## src/rtl/mips_multicycle_ctrl.sv

```systemverilog
// +----------------------------------------------------------------------------+
// | mips_multicycle_ctrl                                                       |
// | Moore control FSM for a multi-cycle MIPS datapath with a shared memory    |
// | port, mem_ready handshake, wait-timeout bus error and sticky HALT.        |
// | Optional: `define ILLEGAL_TRAP_EN to trap unknown opcodes (illegal_op).   |
// | Revision: 1.0                                                              |
// +----------------------------------------------------------------------------+
`default_nettype none

module mips_multicycle_ctrl #(
  parameter int WAIT_LIMIT = 16,
  parameter int WAIT_W     = 5
) (
  input  logic       clk,
  input  logic       rst,
  input  logic [5:0] opCode,
  input  logic [5:0] funct,
  input  logic       zero,
  input  logic       mem_ready,
  output logic [1:0] ALUcontrol,
  output logic [1:0] regWriteDataSel,
  output logic [1:0] regIn,
  output logic [1:0] pcSel,
  output logic       aluIn,
  output logic       IorD,
  output logic       irWrite,
  output logic       pcWrite,
  output logic       memRead,
  output logic       memWrite,
  output logic       regWrite,
  output logic       retire,
`ifdef ILLEGAL_TRAP_EN
  output logic       illegal_op,
`endif
  output logic       bus_err
);

  localparam logic [3:0] c_S_IDLE   = 4'd0;
  localparam logic [3:0] c_S_FETCH  = 4'd1;
  localparam logic [3:0] c_S_DECODE = 4'd2;
  localparam logic [3:0] c_S_EXEC_R = 4'd3;
  localparam logic [3:0] c_S_WB_R   = 4'd4;
  localparam logic [3:0] c_S_EXEC_I = 4'd5;
  localparam logic [3:0] c_S_WB_I   = 4'd6;
  localparam logic [3:0] c_S_ADDR   = 4'd7;
  localparam logic [3:0] c_S_MEM_RD = 4'd8;
  localparam logic [3:0] c_S_WB_MEM = 4'd9;
  localparam logic [3:0] c_S_MEM_WR = 4'd10;
  localparam logic [3:0] c_S_BRANCH = 4'd11;
  localparam logic [3:0] c_S_JUMP   = 4'd12;
  localparam logic [3:0] c_S_JAL    = 4'd13;
  localparam logic [3:0] c_S_JR     = 4'd14;
  localparam logic [3:0] c_S_HALT   = 4'd15;

  localparam logic [5:0] c_OP_RTYPE = 6'h00;
  localparam logic [5:0] c_OP_J     = 6'h02;
  localparam logic [5:0] c_OP_JAL   = 6'h03;
  localparam logic [5:0] c_OP_BEQ   = 6'h04;
  localparam logic [5:0] c_OP_BNE   = 6'h05;
  localparam logic [5:0] c_OP_ADDI  = 6'h08;
  localparam logic [5:0] c_OP_SLTI  = 6'h0A;
  localparam logic [5:0] c_OP_LW    = 6'h23;
  localparam logic [5:0] c_OP_SW    = 6'h2B;
  localparam logic [5:0] c_FN_JR    = 6'h08;

  localparam logic [WAIT_W-1:0] c_WAIT_LAST = WAIT_W'(WAIT_LIMIT - 1);

  logic [3:0]        r_state;
  logic [3:0]        w_state_next;
  logic [3:0]        w_decode_next;
  logic              w_known;
  logic              w_waiting;
  logic              w_timeout;
  logic [WAIT_W-1:0] r_wait_cnt;
  logic              r_bus_err;
`ifdef ILLEGAL_TRAP_EN
  logic              r_illegal_op;
`endif

  // Opcode decode; only meaningful while IR holds the fetched word (DECODE onward)
  always_comb begin
    w_known       = 1'b1;
    w_decode_next = c_S_FETCH;
    case (opCode)
      c_OP_RTYPE:       w_decode_next = (funct == c_FN_JR) ? c_S_JR : c_S_EXEC_R;
      c_OP_LW, c_OP_SW: w_decode_next = c_S_ADDR;
      c_OP_ADDI, c_OP_SLTI: w_decode_next = c_S_EXEC_I;
      c_OP_BEQ, c_OP_BNE:   w_decode_next = c_S_BRANCH;
      c_OP_J:           w_decode_next = c_S_JUMP;
      c_OP_JAL:         w_decode_next = c_S_JAL;
      default: begin
        w_known = 1'b0;
`ifdef ILLEGAL_TRAP_EN
        w_decode_next = c_S_HALT;
`else
        w_decode_next = c_S_FETCH;
`endif
      end
    endcase
  end

  assign w_waiting = ((r_state == c_S_FETCH) || (r_state == c_S_MEM_RD) ||
                      (r_state == c_S_MEM_WR)) && !mem_ready;
  assign w_timeout = w_waiting && (r_wait_cnt == c_WAIT_LAST);

  always_comb begin
    w_state_next = r_state;
    case (r_state)
      c_S_IDLE:   w_state_next = c_S_FETCH;
      c_S_FETCH:  w_state_next = mem_ready ? c_S_DECODE : (w_timeout ? c_S_HALT : c_S_FETCH);
      c_S_DECODE: w_state_next = w_decode_next;
      c_S_EXEC_R: w_state_next = c_S_WB_R;
      c_S_WB_R:   w_state_next = c_S_FETCH;
      c_S_EXEC_I: w_state_next = c_S_WB_I;
      c_S_WB_I:   w_state_next = c_S_FETCH;
      c_S_ADDR:   w_state_next = (opCode == c_OP_SW) ? c_S_MEM_WR : c_S_MEM_RD;
      c_S_MEM_RD: w_state_next = mem_ready ? c_S_WB_MEM : (w_timeout ? c_S_HALT : c_S_MEM_RD);
      c_S_WB_MEM: w_state_next = c_S_FETCH;
      c_S_MEM_WR: w_state_next = mem_ready ? c_S_FETCH : (w_timeout ? c_S_HALT : c_S_MEM_WR);
      c_S_BRANCH: w_state_next = c_S_FETCH;
      c_S_JUMP:   w_state_next = c_S_FETCH;
      c_S_JAL:    w_state_next = c_S_FETCH;
      c_S_JR:     w_state_next = c_S_FETCH;
      c_S_HALT:   w_state_next = c_S_HALT;
      default:    w_state_next = c_S_IDLE;
    endcase
  end

  // Wait counter restarts on any state change, so it is zero on entry to each wait state
  always_ff @(posedge clk or posedge rst) begin
    if (rst) begin
      r_state    <= c_S_IDLE;
      r_wait_cnt <= '0;
      r_bus_err  <= 1'b0;
`ifdef ILLEGAL_TRAP_EN
      r_illegal_op <= 1'b0;
`endif
    end else begin
      r_state <= w_state_next;
      if (w_state_next != r_state) begin
        r_wait_cnt <= '0;
      end else if (w_waiting) begin
        r_wait_cnt <= r_wait_cnt + 1'b1;
      end
      if (w_timeout) begin
        r_bus_err <= 1'b1;
      end
`ifdef ILLEGAL_TRAP_EN
      if ((r_state == c_S_DECODE) && !w_known) begin
        r_illegal_op <= 1'b1;
      end
`endif
    end
  end

  assign bus_err = r_bus_err;
`ifdef ILLEGAL_TRAP_EN
  assign illegal_op = r_illegal_op;
`endif

  // mem_ready only qualifies the fetch load strobes and the store retire, never regWrite
  always_comb begin
    ALUcontrol      = 2'd0;
    regWriteDataSel = 2'd0;
    regIn           = 2'd0;
    pcSel           = 2'd0;
    aluIn           = 1'b0;
    IorD            = 1'b0;
    irWrite         = 1'b0;
    pcWrite         = 1'b0;
    memRead         = 1'b0;
    memWrite        = 1'b0;
    regWrite        = 1'b0;
    retire          = 1'b0;
    case (r_state)
      c_S_FETCH: begin
        memRead = 1'b1;
        irWrite = mem_ready;
        pcWrite = mem_ready;
      end
      c_S_DECODE: begin
        aluIn = 1'b1;
`ifndef ILLEGAL_TRAP_EN
        retire = !w_known;
`endif
      end
      c_S_EXEC_R: ALUcontrol = 2'd2;
      c_S_WB_R: begin
        regWrite = 1'b1;
        regIn    = 2'd1;
        retire   = 1'b1;
      end
      c_S_EXEC_I: begin
        aluIn      = 1'b1;
        ALUcontrol = (opCode == c_OP_SLTI) ? 2'd3 : 2'd0;
      end
      c_S_WB_I: begin
        regWrite = 1'b1;
        retire   = 1'b1;
      end
      c_S_ADDR: aluIn = 1'b1;
      c_S_MEM_RD: begin
        IorD    = 1'b1;
        memRead = 1'b1;
      end
      c_S_WB_MEM: begin
        regWrite        = 1'b1;
        regWriteDataSel = 2'd1;
        retire          = 1'b1;
      end
      c_S_MEM_WR: begin
        IorD     = 1'b1;
        memWrite = 1'b1;
        retire   = mem_ready;
      end
      c_S_BRANCH: begin
        ALUcontrol = 2'd1;
        pcSel      = 2'd3;
        pcWrite    = (opCode == c_OP_BNE) ? !zero : zero;
        retire     = 1'b1;
      end
      c_S_JUMP: begin
        pcSel   = 2'd1;
        pcWrite = 1'b1;
        retire  = 1'b1;
      end
      c_S_JAL: begin
        pcSel           = 2'd1;
        pcWrite         = 1'b1;
        regWrite        = 1'b1;
        regIn           = 2'd2;
        regWriteDataSel = 2'd2;
        retire          = 1'b1;
      end
      c_S_JR: begin
        pcSel   = 2'd2;
        pcWrite = 1'b1;
        retire  = 1'b1;
      end
      default: ;
    endcase
  end

endmodule

`default_nettype wire
```

## config.mk

```make
export PLATFORM = ihp-sg13g2
export DESIGN_NAME = mips_multicycle_ctrl
export DESIGN_NICKNAME = d
export VERILOG_FILES = /design/src/rtl/mips_multicycle_ctrl.sv
export SDC_FILE = /design/constraint.sdc
export NUM_CORES = 1
export LEC_CHECK = 0
export ABC_AREA = 0
export BUFFER_PORTS_ARGS = -buffer_cell sg13g2_buf_2
export CAP_MARGIN = 30
export CORE_AREA = 20 20 83 86
export CTS_CLUSTER_SIZE = 4
export DETAILED_ROUTE_END_ITERATION = 16
export DIE_AREA = 0 0 103 106
export PLACE_DENSITY = 0.77
export SLEW_MARGIN = 20
export SYNTH_ARGS = -nofsm -noshare
export SYNTH_HDL_FRONTEND = slang
export SYNTH_SLANG_ARGS = --single-unit
```

## constraint.sdc

```tcl
create_clock -name clk -period 1.8 [get_ports clk]
set_input_delay 0.18 -clock clk [delete_from_list [all_inputs] [get_ports clk]]
set_output_delay 0.18 -clock clk [all_outputs]
set_load 0.05 [all_outputs]
```

==> flow_summary.ini, run 1 <==
[outcome]
status = completed

[placement]
numPortBuffers = 32
gp_congestion = 0.554
dpl.hpwl_mm = 4.06
placed_area_sq_mm = 0.00225

[finish]
insertedDiodeCount = 0
fin_area_sq_mm = 0.00228
syn_to_final_growth_pct = 12.7
register_area_sq_um = 490
final_nets = 222
fillers = 223
drive_above_1_share_pct = 21.1
final_core_util_pct = 60.3
multi_input_area_sq_mm = 0.00135

[synthesis]
synth.top_cell.area_share_pct = 24.2
synth_cell_types = 30
syn_avg_cell_area_sq_um = 12.0
yosysSeqAreaShare_pct = 24.2
synth_area_leader_cell = dfrbpq_1
syn_area_sq_mm = 0.00202
syn_inst = 168
synth.area.top_cells = dfrbpq_1, nor2_1, nand2_1
ys_ff_latch = 10
yosys_warnings = 1
synth_nets = 184

[worst_setup_path]
r2r_setup_slack_ns = 0.32
crit_path_max_incr_delay_ns = 0.27
cp.arrival_ns = 1.51
crit_path_cell_trace = buf_1, buf_1, a221oi_1, nor2_1, nor3_2, nand4_1, o21ai_1
end_kind = flip-flop
crit_slowest_cell = dfrbpq_1
criticalPathCategory = flip-flop to flip-flop
crit_path_frequent_cell = buf_1
cp_max_fo = 8
start_kind = flip-flop
worst-endpoint-required_ns = 1.83

[pwr]
clock_power_share_pct = 6.2
power_density_mw_per_mm2 = 542
p_leak_nw = 103
p_sw_share_pct = 47.3
seqPwrFrac_pct = 35.1
total_power_mw = 1.23
internal_power_mw = 0.651
power.switching_mw = 0.584
vdd_ir_drop_max_uv = 2550
combinationalPowerShare_pct = 58.7

[sta]
timing_hold_violations_final = 0
worstMarginPinSlew_ns = 0.281
max_freq_mhz = 676
max_slew_margin_pct = 88.8
tns_ns = 0
post-route-period-util_pct = 82.2
worst_clock_skew_ns = 0.00515
setup_violations = 0
drv_slew = 0
rsz0062_at_grt = false
whs_ns = 0.286
min_period_ns = 1.48
drv_fanout = 0

[floorplan]
row_count = 16
die_y_microns = 106
die_w_microns = 103
ioPinCount = 33
core-area_sq_mm = 0.00377
nWellTaps = 0
initial_core_util_pct = 53.6
fp.dieArea_sq_mm = 0.0109

[clock_tree]
cts_tree = done
cts-root-buf = buf_2
clockBufferDepth = 2
clkTransAtPathRegs_ns = 0.06
cts_sinks = 10
hold_buffers = 0
cts-resized-gates = 0
clk_latency_ns = 0.16
htreeDepth = 1
cts_setup_buffers = 0
numCtsBuffers = 3

[routing]
drtIter0Drc = 198
first_pass_iters = 4
ant_nets = 0
wirelength_mm = 4.84
vias = 1307
via_per_inst = 6.41
drc = 0
wl_per_cell_microns = 23.7

[global_routing]
antenna_found_initial = 0
grt_max_degree = 9
grt_pass1_vias = 1258
grt_pass1_wl_mm = 7.72
grt-ovfl-total = 0
grt_usage_pct = 6.20

[hold_path]
hold_class = flip-flop to flip-flop

[run]
max_cap_violations = 0
[worst max-delay path: cells and delay by family, from the launching register on]
family	cells	cell delay (ns)
DFF	1	0.27
and+or+nand+nor	3	0.43
buffers and inverters	2	0.31
AOI/OAI and AO/OA	2	0.34
[registers in the layout (all words and copies together) (netlist names)]
register and count:
bus_err 1, r_state 4, r_wait_cnt 5
[per-stage QoR]
stage / std cells / setup WS (ns)
after floorplan: 168 / 0.451
after global placement: 201 / 0.425
after detailed placement: 201 / 0.351
after CTS: 204 / 0.331
after global routing: 204 / 0.189
final: 204 / 0.321
[cells by family (layout without fill, tap and decap cells)]
| group | after synthesis | in the layout | synth area share, % |
|---|---|---|---|
| flops | 10 | 10 | 24.2 |
| simple gates | 102 | 102 | 46.0 |
| compound gates | 31 | 31 | 15.0 |
| xor+xnor | 8 | 8 | 5.75 |
| buf+inv | 17 | 53 | 9.07 |
[path summary, 6_finish.rpt]
kind,end,cells after the start,from
hold reg to reg,bus_err,1,bus_err
hold / removal,bus_err,1,bus_err
setup / recovery,r_wait_cnt[0],7,r_state[0]
setup reg to reg,r_wait_cnt[0],7,r_state[0]
min in group asynchronous,r_state[3],2,rst
max in group asynchronous,r_wait_cnt[4],3,rst
[synthesized netlist by cell type (all sizes together)]
master and count:
nor3 10, nand2b 8, buf 8, a21oi 10, and3 2, and2 8
xnor2 3, nor2b 4, a221oi 1, nor2 22, nor4 7, a22oi 3
inv 9, nand2 18, xor2 5, a21o 3, or4 2, nand3 5
o21ai 14, dfrbpq 10, nand4 10, or2 6
[area by class of cell]
cell class              instances  area share (%)
multi-input cells             141            59.2
flip-flops and latches         10            21.5
repair buffers                 41            15.6
inverters                       9            2.47
clock buffers                   3            1.20
[power groups by stage]
stage | clock [mW] | sequential [mW] | combinational, mW
final | 0.0771 | 0.433 | 0.725
after global routing | 0.0866 | 0.438 | 0.787
after CTS | 0.0795 | 0.431 | 0.719
after detailed placement | 0 | 0.436 | 0.717
after global placement | 0 | 0.432 | 0.707
after floorplan | 0 | 0.408 | 0.613
[per-layer routing]
layer   global-route usage (%)  up-vias  part of all wire, %  wire (microns)
Metal1                       -      664                    -               -
Metal2                    17.1      595                   52            2540
Metal3                    8.85       48                   43            2060
Metal4                   0.138        0                  5.1             245
Metal5                       0        -                    0               0
[layout by cell type (no fill, tap or decap), types with 6 or more instances in the layout]
cell and instances:
o21ai_1 14, nand2_1 18, buf_2 35, nand2b_1 6, nor2_1 20, and2_1 7, or2_1 6, nand4_1 10
buf_1 9, inv_1 7, dfrbpq_1 10, nor4_1 7, a21oi_1 10, nor3_1 9
No activity file was read; power rests on OpenSTA's default activity.
==> run 2: changes to the inputs <==
--- a/config.mk
+++ b/config.mk
@@ -8,10 +8,10 @@
 export ABC_AREA = 0
 export BUFFER_PORTS_ARGS = -buffer_cell sg13g2_buf_2
 export CAP_MARGIN = 30
-export CORE_AREA = 20 20 83 86
+export CORE_MARGIN = 20
+export CORE_UTILIZATION = 49
 export CTS_CLUSTER_SIZE = 4
 export DETAILED_ROUTE_END_ITERATION = 16
-export DIE_AREA = 0 0 103 106
 export PLACE_DENSITY = 0.77
 export SLEW_MARGIN = 20
 export SYNTH_ARGS = -nofsm -noshare
==> constraint.sdc (replaced) <==
create_clock -name clk -period 1.2 [get_ports clk]
set_input_delay 0.12 -clock clk [delete_from_list [all_inputs] [get_ports clk]]
set_output_delay 0.12 -clock clk [all_outputs]
set_load 0.05 [all_outputs]
==> run 2 against run 1 <==
The run now ends with negative setup slack unresolved. Register-to-register slack worse by 0.45 ns. Global-route usage up 1.5 points. Clock skew up 0.00076 ns. Final area up 35%. Hold slack worse by 0.036 ns. Sequential share of layout area down 5.2 points. Utilization up 19 points. Wire length up 32%. Largest power group unchanged.
==> flow_summary.ini, run 2 (synthesis gave the netlist of run 1 again) <==
[outcome]
status = finished with violations
violations = negative setup slack

[clock_tree]
htreeDepth = 1
clkTransAtPathRegs_ns = 0.06
clk_latency_ns = 0.16
cts-root-buf = buf_2
cts_sinks = 10
numCtsBuffers = 3
hold_buffers = 0
cts_tree = done
clockBufferDepth = 2

[finish]
syn_to_final_growth_pct = 52.0
largest_reg_flops = 5
insertedDiodeCount = 0
mostFrequentLayoutCells = buf_1, buf_2, o21ai_1, nand2_1, buf_8
final_common_cell = buf_1
drive_above_1_share_pct = 33.3
final_nets = 282
regMostFlops = r_wait_cnt
fillers = 174
fin_cells = 264

[hold_path]
hold_class = input pin to async pin

[sta]
drv_slew = 0
rsz0062_at_grt = true
whs_ns = 0.249
worstMarginPinSlew_ns = 0.203
timing_hold_violations_final = 0
max_slew_margin_pct = 91.9
drv_fanout = 0
fin_ws_ns = -0.126
tns_ns = -0.353
post-route-period-util_pct = 110
setup_violations = 8
worst_clock_skew_ns = 0.00591
max_freq_mhz = 754
min_period_ns = 1.33

[worst_setup_path]
end_kind = flip-flop
start_kind = flip-flop
crit_path_frequent_cell = o21ai_1
cp.arrival_ns = 1.36
cp_max_fo = 8
worst-endpoint-required_ns = 1.23
crit_path_max_incr_delay_ns = 0.22
cpLargestDelayFamily = simple AND/OR/NAND/NOR gates
crit_buf_inv = 1
crit_path_cell_trace = buf_4, nand2b_2, nor2_1, o21ai_1, nand4_1, xnor2_1, or4_1, o21ai_1
crit_slowest_cell = dfrbpq_2
criticalPathCategory = flip-flop to flip-flop

[pwr]
p_leak_nw = 72.6
vdd_ir_drop_max_uv = 9920
total_power_mw = 2.56
power_density_mw_per_mm2 = 832

[global_routing]
grt_pass1_vias = 1531
grt-ovfl-total = 0
grt_pass1_wl_mm = 9.37
antenna_found_initial = 0
grt_usage_pct = 7.70
grt_max_degree = 9

[routing]
ant_nets = 0
drc = 0
dr_wl_metal4_microns = 726
wirelength_mm = 6.41
first_pass_iters = 4
via_per_inst = 6.13
wl_metal3_mm = 2.36
vias = 1619
drtIter0Drc = 121
metal2Wirelength_mm = 3.33
wl_per_cell_microns = 24.3

[floorplan]
core-area_sq_mm = 0.00386
die_y_microns = 104
row_count = 16
initial_core_util_pct = 52.3
die_w_microns = 104
nWellTaps = 0
ioPinCount = 33
fp.dieArea_sq_mm = 0.0109

[run]
max_cap_violations = 0

[placement]
numPortBuffers = 32
place_inst = 252
dpl.hpwl_mm = 4.57
post-place-ws_ns = -0.120
gp_congestion = 0.552
run 2: layout make-up:
class,instances,area [sq um],share of cell area [%]
clock buffers,3,27.2,0.886
inverters,9,63.5,2.07
multi-input cells,141,1470,47.9
flip-flops and latches,10,501,16.3
repair buffers,101,1010,32.8
run 2: what timing repair did:
action	4_1_cts	5_1_grt
endpoints found under the hold margin	0	0
endpoints found under the setup margin	12	17
setup buffers	4	5
resized for setup	32	28
gates cloned	0	0
pin swaps	10	17
run 2: power by group:
part           total, mW  switching, mW  internal (mW)
registers          0.641         0.0648          0.577
clock network      0.120         0.0705         0.0498
logic               1.80          0.996          0.799
run 2: metrics by stage:
step	area, sq um	utilization (%)
after floorplan	2020	-
after global placement	2630	68.2
after detailed placement	2630	68.2
after CTS	2860	74.2
after global routing	3070	79.6
final	3070	79.6
run 2: final timing paths:
check                                 to  cells past startpoint  slack [ns]  startpoint
min in group clk                 bus_err                      1        0.30     bus_err
max in group asynchronous  r_wait_cnt[4]                      3        0.69         rst
max reg2reg                r_wait_cnt[0]                      8       -0.13  r_state[3]
max                        r_wait_cnt[0]                      8       -0.13  r_state[3]
min                           r_state[1]                      2        0.25         rst
min reg2reg                      bus_err                      1        0.30     bus_err
run 2: metal layers:
metal	part of all wire [%]	global-route usage (%)
Metal3	37	10.5
Metal5	0	0
Metal2	52	21.7
Metal4	11	0.228
==> run 3: changes to the inputs <==
==> constraint.sdc (replaced) <==
create_clock -name clk -period 1.2 [get_ports clk]
set_input_delay 0.18 -clock clk [delete_from_list [all_inputs] [get_ports clk]]
set_output_delay 0.18 -clock clk [all_outputs]
set_load 0.05 [all_outputs]
==> run 3 against run 2 <==
The run still ends with negative setup slack unresolved. Hold slack improved by 0.063 ns. Non-clock buffer count increased by 19. Register-to-register slack got worse by 0.08 ns. Clock skew increased by 0.0031 ns. Utilization increased by 8.5 points. First-iteration DRC count increased by 130%. Die area unchanged. Critical path depth increased by 1.
==> flow_summary.ini, run 3 (synthesis gave the netlist of run 1 again) <==
[finish]
fillers = 122
largest_reg_flops = 5
mostFrequentLayoutCells = buf_1, buf_2, buf_8
final_nets = 301
syn_to_final_growth_pct = 68.1
regMostFlops = r_wait_cnt
final_common_cell = buf_1
drive_above_1_share_pct = 37.8
insertedDiodeCount = 0
fin_area_sq_mm = 0.00340

[global_routing]
grt-ovfl-total = 0
grt_max_degree = 9
antenna_found_initial = 0
grt_usage_pct = 8.08
grt_pass1_wl_mm = 9.89
grt_pass1_vias = 1558

[clock_tree]
numCtsBuffers = 3
clkTransAtPathRegs_ns = 0.07
hold_buffers = 0
cts_tree = done
htreeDepth = 1
clockBufferDepth = 2
cts-root-buf = buf_2
cts_sinks = 10
clk_latency_ns = 0.17

[placement]
post-place-ws_ns = -0.158
dpl.hpwl_mm = 4.82
numPortBuffers = 32
placed_area_sq_mm = 0.00271
gp_congestion = 0.557

[floorplan]
fp.dieArea_sq_mm = 0.0109
nWellTaps = 0
ioPinCount = 33
die_w_microns = 104
core-area_sq_mm = 0.00386
row_count = 16
initial_core_util_pct = 52.3
die_y_microns = 104

[worst_setup_path]
r2r_setup_slack_ns = -0.21
end_kind = flip-flop
start_kind = flip-flop
criticalPathCategory = flip-flop to flip-flop
ff2ff_path_depth = 9
worst-endpoint-required_ns = 1.24
cp_max_fo = 7
cp.arrival_ns = 1.45

[pwr]
total_power_mw = 2.88
p_leak_nw = 68.6
vdd_ir_drop_max_uv = 12500
power_density_mw_per_mm2 = 847

[sta]
min_period_ns = 1.41
drv_slew = 0
whs_ns = 0.313
fin_ws_ns = -0.211
worstMarginPinSlew_ns = 0.208
rsz0062_at_grt = true
post-route-period-util_pct = 118
tns_ns = -1.21
timing_hold_violations_final = 0
max_slew_margin_pct = 91.7
worst_clock_skew_ns = 0.00900
max_freq_mhz = 709
drv_fanout = 0
setup_violations = 11

[routing]
first_pass_iters = 4
wl_per_cell_microns = 30.7
vias = 1957
drc = 0
drtIter0Drc = 279
via_per_inst = 6.92
ant_nets = 0
wirelength_mm = 8.68

[run]
max_cap_violations = 0

[outcome]
violations = negative setup slack
status = finished with violations

[hold_path]
hold_class = input pin to async pin
run 3: cell count changes in the layout (fill, tap and decap cells not counted), sizes merged:
cell	before	now
buf	104	123
run 3: stage by stage:
stage | utilization [%] | instances
after detailed placement | 70.3 | 260
final | 88.0 | 283
after CTS | 77.8 | 270
after global placement | 70.3 | 260
after floorplan | - | 168
after global routing | 88.0 | 283
run 3: metal layers:
| layer | GRT usage, % | routed length (microns) | up-vias |
|---|---|---|---|
| Metal1 | - | - | 822 |
| Metal2 | 23.1 | 4120 | 891 |
| Metal3 | 10.4 | 2920 | 242 |
| Metal4 | 0.638 | 1630 | 2 |
| Metal5 | 0 | 7 | - |
run 3: where the power goes:
group	internal, mW	switching, mW
Sequential	0.578	0.0637
Combinational	0.983	1.13
Clock	0.0499	0.0747
Total	1.61	1.27
run 3: what timing repair did:
item	CTS	global route
setup endpoints to repair	17	19
gates resized for setup	40	51
setup buffers	7	14
pin swaps	13	21
run 3: final cells by class:
class,instances,area [sq um],area share (%)
inverter,9,76.2,2.24
multi-input combinational,141,1460,42.9
sequential,10,503,14.8
clock buffer,3,27.2,0.801
timing repair buffer,120,1330,39.2
run 3: worst paths after layout:
path	startpoint	endpoint
min in group clk	bus_err	bus_err
min reg2reg	bus_err	bus_err
max reg2reg	r_state[3]	r_wait_cnt[1]
max in group asynchronous	rst	bus_err
min	rst	r_wait_cnt[4]
max	r_state[3]	r_wait_cnt[1]
run 3: worst max-delay path: stages, from the launching register on:
cell	delay, ns
dfrbpq_2	0.22
buf_8	0.10
buf_2	0.09
o21ai_1	0.08
nand4_1	0.09
nand3_1	0.15
o21ai_1	0.15
nand4_1	0.18
buf_2	0.14
nor2_1	0.10
